$ cat src/rtl/if_fetch_stage_pkg.sv
// if_fetch_stage_pkg: shared widths, memory size, NOP encoding and fetch FSM states.
package if_fetch_stage_pkg;
    localparam int WORD_LEN       = 16;
    localparam int MEM_CELL_SIZE  = 8;
    localparam int INSTR_MEM_SIZE = 256;
    localparam logic [WORD_LEN-1:0] NOP = '0;
    typedef enum logic {FETCH_RUN = 1'b0, FETCH_HALT = 1'b1} fetch_state_t;
endpackage

$ cat src/rtl/if_fetch_stage_ifid_reg.sv
// ifid_reg: IF/ID pipeline register; flush and non-load cycles insert a zero bubble.
module ifid_reg
    import if_fetch_stage_pkg::*;
(
    input  logic                clk,
    input  logic                rst,
    input  logic                flush,
    input  logic                freeze,
    input  logic                load,
    input  logic [WORD_LEN-1:0] pc_i,
    input  logic [WORD_LEN-1:0] instr_i,
    output logic [WORD_LEN-1:0] pc_o,
    output logic [WORD_LEN-1:0] instr_o,
    output logic                valid_o
);
    logic [WORD_LEN-1:0] pc_q, instr_q;
    logic                valid_q;

    always_ff @(posedge clk) begin
        if (rst || flush) begin
            pc_q    <= '0;
            instr_q <= NOP;
            valid_q <= 1'b0;
        end else if (!freeze) begin
            pc_q    <= load ? pc_i : '0;
            instr_q <= load ? instr_i : NOP;
            valid_q <= load;
        end
    end

    assign pc_o    = pc_q;
    assign instr_o = instr_q;
    assign valid_o = valid_q;
endmodule

$ cat src/rtl/if_fetch_stage.sv
// if_fetch_stage: PC, next-PC mux, RUN/HALT FSM and fetch counter feeding the IF/ID register.
module if_fetch_stage
    import if_fetch_stage_pkg::*;
#(
    parameter int unsigned         PROG_END = INSTR_MEM_SIZE,
    parameter logic [WORD_LEN-1:0] RESET_PC = '0
) (
    input  logic                clk,
    input  logic                rst,
    input  logic                freeze,
    input  logic                branch_taken,
    input  logic [WORD_LEN-1:0] branch_target,
    output logic [WORD_LEN-1:0] imem_addr,
    input  logic [WORD_LEN-1:0] imem_instr,
    output logic [WORD_LEN-1:0] ifid_pc,
    output logic [WORD_LEN-1:0] ifid_instr,
    output logic                ifid_valid,
    output logic                halted,
    output logic [15:0]         fetch_count
);
    // One extra bit so PROG_END may equal 2^WORD_LEN.
    localparam logic [WORD_LEN:0] END_W = (WORD_LEN+1)'(PROG_END);

    logic [WORD_LEN-1:0] pc_q, pc_d, tgt, pc_inc;
    fetch_state_t        state_q, state_d;
    logic [15:0]         cnt_q, cnt_d;
    logic                halted_q, fetch, advance;

    assign tgt     = branch_target & ~WORD_LEN'(1);
    assign pc_inc  = pc_q + WORD_LEN'(2);
    assign fetch   = (state_q == FETCH_RUN) && ({1'b0, pc_q} < END_W);
    assign advance = !branch_taken && !freeze && fetch;

    always_comb begin
        pc_d    = branch_taken ? tgt : advance ? pc_inc : pc_q;
        state_d = branch_taken ? (({1'b0, tgt} < END_W) ? FETCH_RUN : state_q)
                : (freeze || fetch) ? state_q : FETCH_HALT;
        cnt_d   = (advance && !(&cnt_q)) ? cnt_q + 16'd1 : cnt_q;
    end

    always_ff @(posedge clk) begin
        if (rst) begin
            pc_q     <= RESET_PC;
            state_q  <= FETCH_RUN;
            halted_q <= 1'b0;
            cnt_q    <= '0;
        end else begin
            pc_q     <= pc_d;
            state_q  <= state_d;
            halted_q <= (state_d == FETCH_HALT);
            cnt_q    <= cnt_d;
        end
    end

    ifid_reg u_ifid (
        .clk     (clk),
        .rst     (rst),
        .flush   (branch_taken),
        .freeze  (freeze),
        .load    (fetch),
        .pc_i    (pc_inc),
        .instr_i (imem_instr),
        .pc_o    (ifid_pc),
        .instr_o (ifid_instr),
        .valid_o (ifid_valid)
    );

    assign imem_addr   = pc_q;
    assign halted      = halted_q;
    assign fetch_count = cnt_q;
endmodule

$ cat config.mk
export PLATFORM = ihp-sg13g2
export DESIGN_NAME = if_fetch_stage
export DESIGN_NICKNAME = d
export VERILOG_FILES = /design/src/rtl/if_fetch_stage_pkg.sv /design/src/rtl/if_fetch_stage_ifid_reg.sv /design/src/rtl/if_fetch_stage.sv
export SDC_FILE = /design/constraint.sdc
export NUM_CORES = 1
export LEC_CHECK = 0
export BUFFER_PORTS_ARGS = -buffer_cell sg13g2_buf_2
export CAP_MARGIN = 10
export CORE_MARGIN = 25
export CORE_UTILIZATION = 50
export DETAILED_ROUTE_END_ITERATION = 8
export PLACE_DENSITY = 0.81
export SLEW_MARGIN = 20
export SYNTH_ARGS = -nofsm -noshare
export SYNTH_HDL_FRONTEND = slang
export SYNTH_SLANG_ARGS = --single-unit
$ cat constraint.sdc
create_clock -name clk -period 1.5 [get_ports clk]
set_input_delay 0.225 -clock clk [delete_from_list [all_inputs] [get_ports clk]]
set_output_delay 0.225 -clock clk [all_outputs]
set_load 0.02 [all_outputs]
# Word-level counts from Yosys, hierarchy flattened
# Cells that the tools add are included.
# op_classes
muxes	7
order_cmp	2
bitwise	1
addsub	2
n_reduce_logical	13
eq_ne	2
# op_table
operator	n
2-to-1 mux 16 bit	4
< comparator 16 x 9 -> 1 bit, second input constant	2
adder 16 x 1 -> 16 bit, second input constant	1
adder 16 x 2 -> 16 bit, second input constant	1
AND reduction 16 bit	1
logical AND 1 bit	4
logical NOT 1 bit	3
2-to-1 mux 1 bit	3
logical OR 1 bit	2
!= test 2 x 1 -> 1 bit, second input constant	1
!= test 2 bit, second input constant	1
AND reduction 2 bit	1
nonzero test 2 bit	1
OR reduction 2 bit	1
NOT 1 bit	1
# word_totals
inputBits	36
regBits	66

# Logic depth before layout (Yosys ltp)
# Gate-level depths: netlist (run 1).
# logic_depth
ltp_word	5
ltp_mapped	7

# By module
# A second synthesis (run 1) with hierarchy kept.
# hier_totals
cells_unflattened	364
hier_area_um2	6522.7
# modules_own_cells
mod	n_inst	cells_per_inst	area_per_inst_um2	seq_area_each_um2
if_fetch_stage	1	215	3381.9	1567.6
ifid_reg	1	149	3140.7	1616.6

# Least setup slack after synthesis (run 1)
# OpenSTA, ideal clock, no wires.
# synth_timing
path_type	register to register
startpoint	reg pc_q[9] (netlist: imem_addr[9])
endpoint	reg cnt_q[14] (netlist: fetch_count[14])
path_slack_ns	0.125
n_path_buf	1
path_stages_with_launch	7
period_less_slack_ns	1.375
arrival_ns	1.257
cell_sequence	dfrbpq_1 -> or4_1 -> nor4_2 -> and4_1 -> buf_8 -> nand3_1 -> mux2_1
# synth_between
elab_chain_len	4
# synth_rtl
element	line_no	text
start: declaration	if_fetch_stage.sv:24	logic [WORD_LEN-1:0] pc_q, pc_d, tgt, pc_inc;
start signal: assignment	if_fetch_stage.sv:48	pc_q <= pc_d;
< comparator 16 x 9 -> 1 bit	if_fetch_stage.sv:31	assign fetch = (state_q == FETCH_RUN) && ({1'b0, pc_q} < END_W);
logical AND 1 bit	if_fetch_stage.sv:31	
logical AND 1 bit	if_fetch_stage.sv:32	assign advance = !branch_taken && !freeze && fetch;
logical AND 1 bit	if_fetch_stage.sv:38	cnt_d = (advance && !(&cnt_q)) ? cnt_q + 16'd1 : cnt_q;
end signal: assignment	if_fetch_stage.sv:51	cnt_q <= cnt_d;
end: declaration	if_fetch_stage.sv:26	logic [15:0] cnt_q, cnt_d;
# No other way between the ends.
# A chain may end at the register's enable or synchronous reset.

# Worst setup path after layout (run 1)
# layout_timing
startpoint	reg pc_q[9] (netlist: imem_addr[9])
endpoint	reg cnt_q[1] (netlist: fetch_count[1])
# Same word-level chain as after synthesis.

==> results of run 1 <==
kinds of logic after synthesis:
family / count (synthesis) / share of synthesized area
compound gates: 61 / 0.1222
xor+xnor: 16 / 0.04691
buf+inv: 30 / 0.04764
flops: 57 / 0.5640
mux: 1 / 0.003665
other cells: 2 / 0.002932
simple gates: 116 / 0.2126
power by group through the flow:
stage | sequential (mW) | clock (mW) | combinational [mW]
5_1_grt | 2.13 | 1.36 | 0.261
3_5_place_dp | 2.14 | 0 | 0.232
2_1_floorplan | 2.16 | 0 | 0.117
6_report | 2.12 | 1.26 | 0.236
4_1_cts | 2.12 | 1.28 | 0.233
3_3_place_gp | 2.14 | 0 | 0.227
per-stage QoR:
step / worst slack (ns) / hold slack [ns] / utilization / area, um^2 / cells
2_1_floorplan: 0.1249 / 0.3349 / - / 5416 / 347
3_3_place_gp: 0.07453 / 0.2916 / 0.6685 / 6247 / 440
3_5_place_dp: 0.01838 / 0.2958 / 0.6685 / 6247 / 440
4_1_cts: 0.1140 / 0.04930 / 0.7146 / 6677 / 464
5_1_grt: 0.006319 / 0.04205 / 0.7146 / 6677 / 464
6_report: 0.1273 / 0.06179 / 0.7146 / 6677 / 464
sequential cells by signal (all words and copies together) (netlist names):
signal / cells
imem_addr: 15
u_ifid.instr_o: 16
u_ifid.pc_o: 8
state_q: 1
u_ifid.valid_o: 1
fetch_count: 16
layout by cell type (no fill, tap or decap), drive strengths merged, types with 8 or more instances in the layout:
cell type,synthesis,routed
o21ai,8,8
and4,8,8
tiehi,1,57
nand2,28,28
a22oi,22,22
nor3,9,9
xor2,11,11
buf,24,134
tielo,1,9
a21oi,28,28
nor2,36,36
inv,6,13
dfrbpq,57,57
worst max-delay path: cells and delay by family (launching register included):
family,cells,cell delay [ns]
AND/OR/NAND/NOR,3,0.58
buffers and inverters,1,0.19
AO/OA/AOI/OAI,2,0.28
flip-flops,1,0.19
metal layers:
layer   part of all wire  up-vias
Metal5                 0        -
Metal4             0.025        0
Metal3              0.40       50
Metal2              0.58     1105
Metal1                 -     1325
how the worst max path moves through the flow:
stage / start / to / slack, ns
after floorplan: imem_addr[9] / fetch_count[14] / 0.12
after global placement: freeze / fetch_count[1] / 0.07
after detailed placement: freeze / fetch_count[1] / 0.02
after CTS: imem_addr[9] / fetch_count[1] / 0.11
after global routing: imem_addr[9] / fetch_count[1] / 0.006
final: imem_addr[9] / fetch_count[1] / 0.13
cell type report:
type,instances,area (um^2)
timing repair buffer,117,1034
multi-input combinational,194,1909
clock inverter,7,38.10
fill,467,2667
sequential,57,2792
inverter,6,32.66
tie,66,479.0
clock buffer,17,391.9
==> impl_metrics.json, run 1 <==
{
  "nets": 495,
  "cp.required_ns": 1.69,
  "gr-max-usage-layer": "Metal2",
  "hp-class": "input pin to flop",
  "cts_setup_buffers": 0,
  "wl_metal2_mm": 6.639,
  "cap_viol_max_count": 0,
  "clock_power_share": 0.348,
  "violations": "max-fanout violations",
  "p_leak_nw": 200.3,
  "ys_types": 31,
  "wl_per_cell_um": 24.78,
  "run_status": "complete, but fails checks",
  "rows": 25,
  "fin_setup_tns_ns": 0,
  "combinationalPowerShare": 0.065,
  "cp_slowest_cell": "or4_1",
  "first_global_vias": 2469,
  "power.density_nw_per_um2": 541.9,
  "antenna_found_initial": 0,
  "slew_headroom": 0.8870,
  "yosysMostFrequentCell": "dfrbpq_1",
  "ys.flop_type": "dfrbpq_1",
  "num_antenna_cells": 0,
  "worstPathCellList": "or4_1 > nor4_2 > buf_1 > o21ai_1 > or3_1 > a21oi_1",
  "overflow": 0,
  "cts_max_level": 4,
  "cpPeakStageDelay_ns": 0.25,
  "grt_use_metal2": 0.1995,
  "worst_pin_slew_ns": 0.2833,
  "grt_max_degree": 17,
  "synth-seq-area-share": 0.5640,
  "synth_top_cell_by_area": "dfrbpq_1",
  "vdd.ir_drop.worst_mv": 4.074,
  "synthTopCellsByCount": "57 x dfrbpq_1, 36 x nor2_1, 28 x a21oi_1, 28 x nand2_1, 22 x a22oi_1",
  "grt_use_total": 0.07213,
  "yosysTopAreaCellShare": 0.5640,
  "arrival_ns": 1.57,
  "reg2reg_from": "imem_addr[9]",
  "ant_nets": 0,
  "wl_metal4_um": 285,
  "reg2reg_to": "fetch_count[1]",
  "area_growth_pct": 34.85,
  "min_path_cells": 2,
  "syn_avg_cell_area_um2": 17.50,
  "insertion_delay_ns": 0.33,
  "drv_fanout": 1,
  "seq_power_share": 0.587,
  "io_buffers": 91,
  "numCtsBuffers": 17,
  "r2r_cells": 6,
  "finalSetupViolCount": 0,
  "finalPower_mw": 3.618,
  "netlist_area_um2": 4951,
  "grt_first_pass_wirelength_mm": 17.15,
  "dpl.hpwl_mm": 9.451,
  "ios": 102,
  "cts_tree": "built",
  "fp.dieH_um": 149.5,
  "synth_seq_cells": 57,
  "well_tap_count": 0,
  "drc": 0,
  "hold_start": "rst",
  "wl_metal3_mm": 4.571,
  "sw_frac_of_total": 0.1697,
  "coreArea_um2": 9344,
  "clock_skew_ns": 0.003129,
  "rsz0062_at_grt": "false",
  "die-width_um": 149.5,
  "metal4_usage": 0,
  "start_util": 0.5299,
  "min_to": "fetch_count[9]",
  "wl_mm": 11.50,
  "switching_power_uw": 613.9,
  "ys_top_cells_by_area": "dfrbpq_1 56%, nor2_1 5.3%, a21oi_1 5.1%, a22oi_1 4.8%, nand2_1 4.1%",
  "clockBufferDepth": 2,
  "first_pass_iters": 4,
  "hold_violations": 0,
  "vias": 2480,
  "via_per_inst": 5.345,
  "syn-instance-count": 283,
  "cts_hold_buf": 0,
  "min_period_ns": 1.373,
  "drtIter0Drc": 156,
  "root_buffer": "buf_4",
  "drive_gt1_frac": 0.2478,
  "fin_crit_sh": 0.9151,
  "fmax_mhz": 728.5,
  "slew_violations": 0,
  "clock_sinks": 57,
  "crit_type": "flop to flop",
  "p_int_mw": 3.004,
  "gp_congestion": 0.5610,
  "grtUsagemetal3": 0.1007,
  "startpoint_type": "flop",
  "clk_pin_slew_ns": 0.03,
  "cp-end-kind": "flop",
  "path_max_fanout": 8,
  "cts-resized-gates": 0,
  "ys_warn_count": 1,
  "die_area_um2": 22350,
  "worst-r2r-setup-slack_ns": 0.13
}
Power figures use the tool's default switching activity.
==> run 2, diff against run 1 <==
Settings changed: SETUP_SLACK_MARGIN set to 0.15.
==> impl_metrics.json, run 2 (same netlist as run 1, synthesis figures left out) <==
{
  "fmax_mhz": 750.4,
  "via_per_inst": 5.356,
  "area_growth_pct": 35.40,
  "cp.required_ns": 1.70,
  "path_max_fanout": 5,
  "overflow": 0,
  "well_tap_count": 0,
  "ios": 102,
  "critical_path_buf_inv_count": 2,
  "crit_family": "simple AND/OR/NAND/NOR gates",
  "vdd.ir_drop.worst_mv": 4.550,
  "power.density_nw_per_um2": 541.7,
  "slew_headroom": 0.9100,
  "drv_fanout": 1,
  "grtUsagemetal3": 0.1047,
  "cap_viol_max_count": 0,
  "ant_nets": 0,
  "startpoint_type": "flop",
  "nets": 497,
  "metal4_usage": 0.001456,
  "die-width_um": 149.5,
  "clk_pin_slew_ns": 0.03,
  "start_util": 0.5299,
  "fp.dieH_um": 149.5,
  "clock_power_share": 0.349,
  "worstPathCellList": "or4_1 > nor4_2 > buf_2 > buf_1 > nand4_1 > xor2_1 > a21oi_1",
  "rsz0062_at_grt": "true",
  "drive_gt1_frac": 0.2511,
  "fin_setup_tns_ns": 0,
  "seq_power_share": 0.585,
  "finalSetupViolCount": 0,
  "fin_area_um2": 6704,
  "slew_violations": 0,
  "numCtsBuffers": 17,
  "grt_first_pass_wirelength_mm": 17.51,
  "die_area_um2": 22350,
  "arrival_ns": 1.53,
  "wl_mm": 11.55,
  "switching_power_uw": 626.1,
  "violations": "max-fanout violations",
  "drc": 0,
  "wl_per_cell_um": 24.79,
  "clock_skew_ns": 0.007300,
  "cp_slowest_cell": "or4_1",
  "clock_sinks": 57,
  "clockBufferDepth": 2,
  "final_cell_mix": "95 x buf_2, 57 x dfrbpq_1, 57 x tiehi",
  "min_period_ns": 1.333,
  "final_cells": 466,
  "sw_frac_of_total": 0.1724,
  "crit_type": "flop to flop",
  "hp-class": "input pin to flop",
  "combinationalPowerShare": 0.066,
  "insertion_delay_ns": 0.33,
  "worst_pin_slew_ns": 0.2257,
  "run_status": "complete, but fails checks",
  "cp-end-kind": "flop",
  "mostFrequentLayoutCell": "buf_2",
  "dpl.hpwl_mm": 9.251,
  "gp_congestion": 0.5611,
  "gr-max-usage-layer": "Metal2",
  "rows": 25,
  "fin_crit_sh": 0.8884,
  "cts_tree": "built",
  "grt_max_degree": 17,
  "num_antenna_cells": 0,
  "drtIter0Drc": 159,
  "p_int_mw": 3.005,
  "first_global_vias": 2582,
  "root_buffer": "buf_4",
  "p_leak_nw": 202.7,
  "placed_cell_area_um2": 6231,
  "grt_use_metal2": 0.1936,
  "cpPeakStageDelay_ns": 0.29,
  "hold_violations": 0,
  "antenna_found_initial": 0,
  "grt_use_total": 0.07231,
  "cts_max_level": 4,
  "place_inst": 440,
  "io_buffers": 91,
  "first_pass_iters": 4,
  "vias": 2496,
  "coreArea_um2": 9344
}
[run 2: layout make-up]
| cell class | instances | area, um^2 |
|---|---|---|
| Clock buffer | 17 | 391.9 |
| Timing Repair Buffer | 119 | 1051 |
| Tie cell | 66 | 479.0 |
| Fill cell | 448 | 2640 |
| Inverter | 6 | 32.66 |
| Clock inverter | 7 | 38.10 |
| Multi-Input combinational cell | 194 | 1920 |
| Sequential cell | 57 | 2792 |
[run 2: through the flow]
step / total power, mW / hold slack (ns) / setup slack [ns] / utilization
2_1_floorplan: 2.276 / 0.3349 / 0.1273 / -
3_3_place_gp: 2.364 / 0.2883 / 0.09991 / 0.6668
3_5_place_dp: 2.372 / 0.2992 / 0.07230 / 0.6668
4_1_cts: 3.648 / 0.05772 / 0.1510 / 0.7132
5_1_grt: 3.762 / 0.05435 / 0.07985 / 0.7175
6_report: 3.632 / 0.06935 / 0.1674 / 0.7175
[run 2: worst paths after layout]
| check | start | endpoint | slack, ns | cells past startpoint |
|---|---|---|---|---|
| min reg2reg | u_ifid.pc_o[2] | u_ifid.pc_o[2] | 0.30 | 2 |
| min | rst | imem_addr[1] | 0.07 | 2 |
| max | imem_addr[12] | imem_addr[4] | 0.17 | 7 |
| max reg2reg | imem_addr[12] | imem_addr[4] | 0.17 | 7 |
[run 2: power groups by stage]
stage	combinational (mW)	clock (mW)	sequential, mW
floorplan	0.117	0	2.16
global placement	0.224	0	2.14
global route	0.265	1.37	2.12
detailed placement	0.230	0	2.14
CTS	0.233	1.29	2.12
finish	0.241	1.27	2.12
[run 2: metal layers]
layer,share of wire,routed length [um]
Metal5,0,0
Metal4,0.018,212
Metal3,0.42,4842
Metal2,0.56,6500
[run 2: worst register-to-register path: stages (launching register included)]
cell and delay (ns):
dfrbpq_1 0.19, or4_1 0.29, nor4_2 0.14, buf_2 0.13, buf_1 0.11, nand4_1 0.14
xor2_1 0.13, a21oi_1 0.08
[run 2: repair_timing]
action                                  CTS  global route
resized for setup                         2             3
pin swaps                                 0             1
endpoints found under the setup margin    9            23
hold buffers                              0             0
setup buffers                             0             2
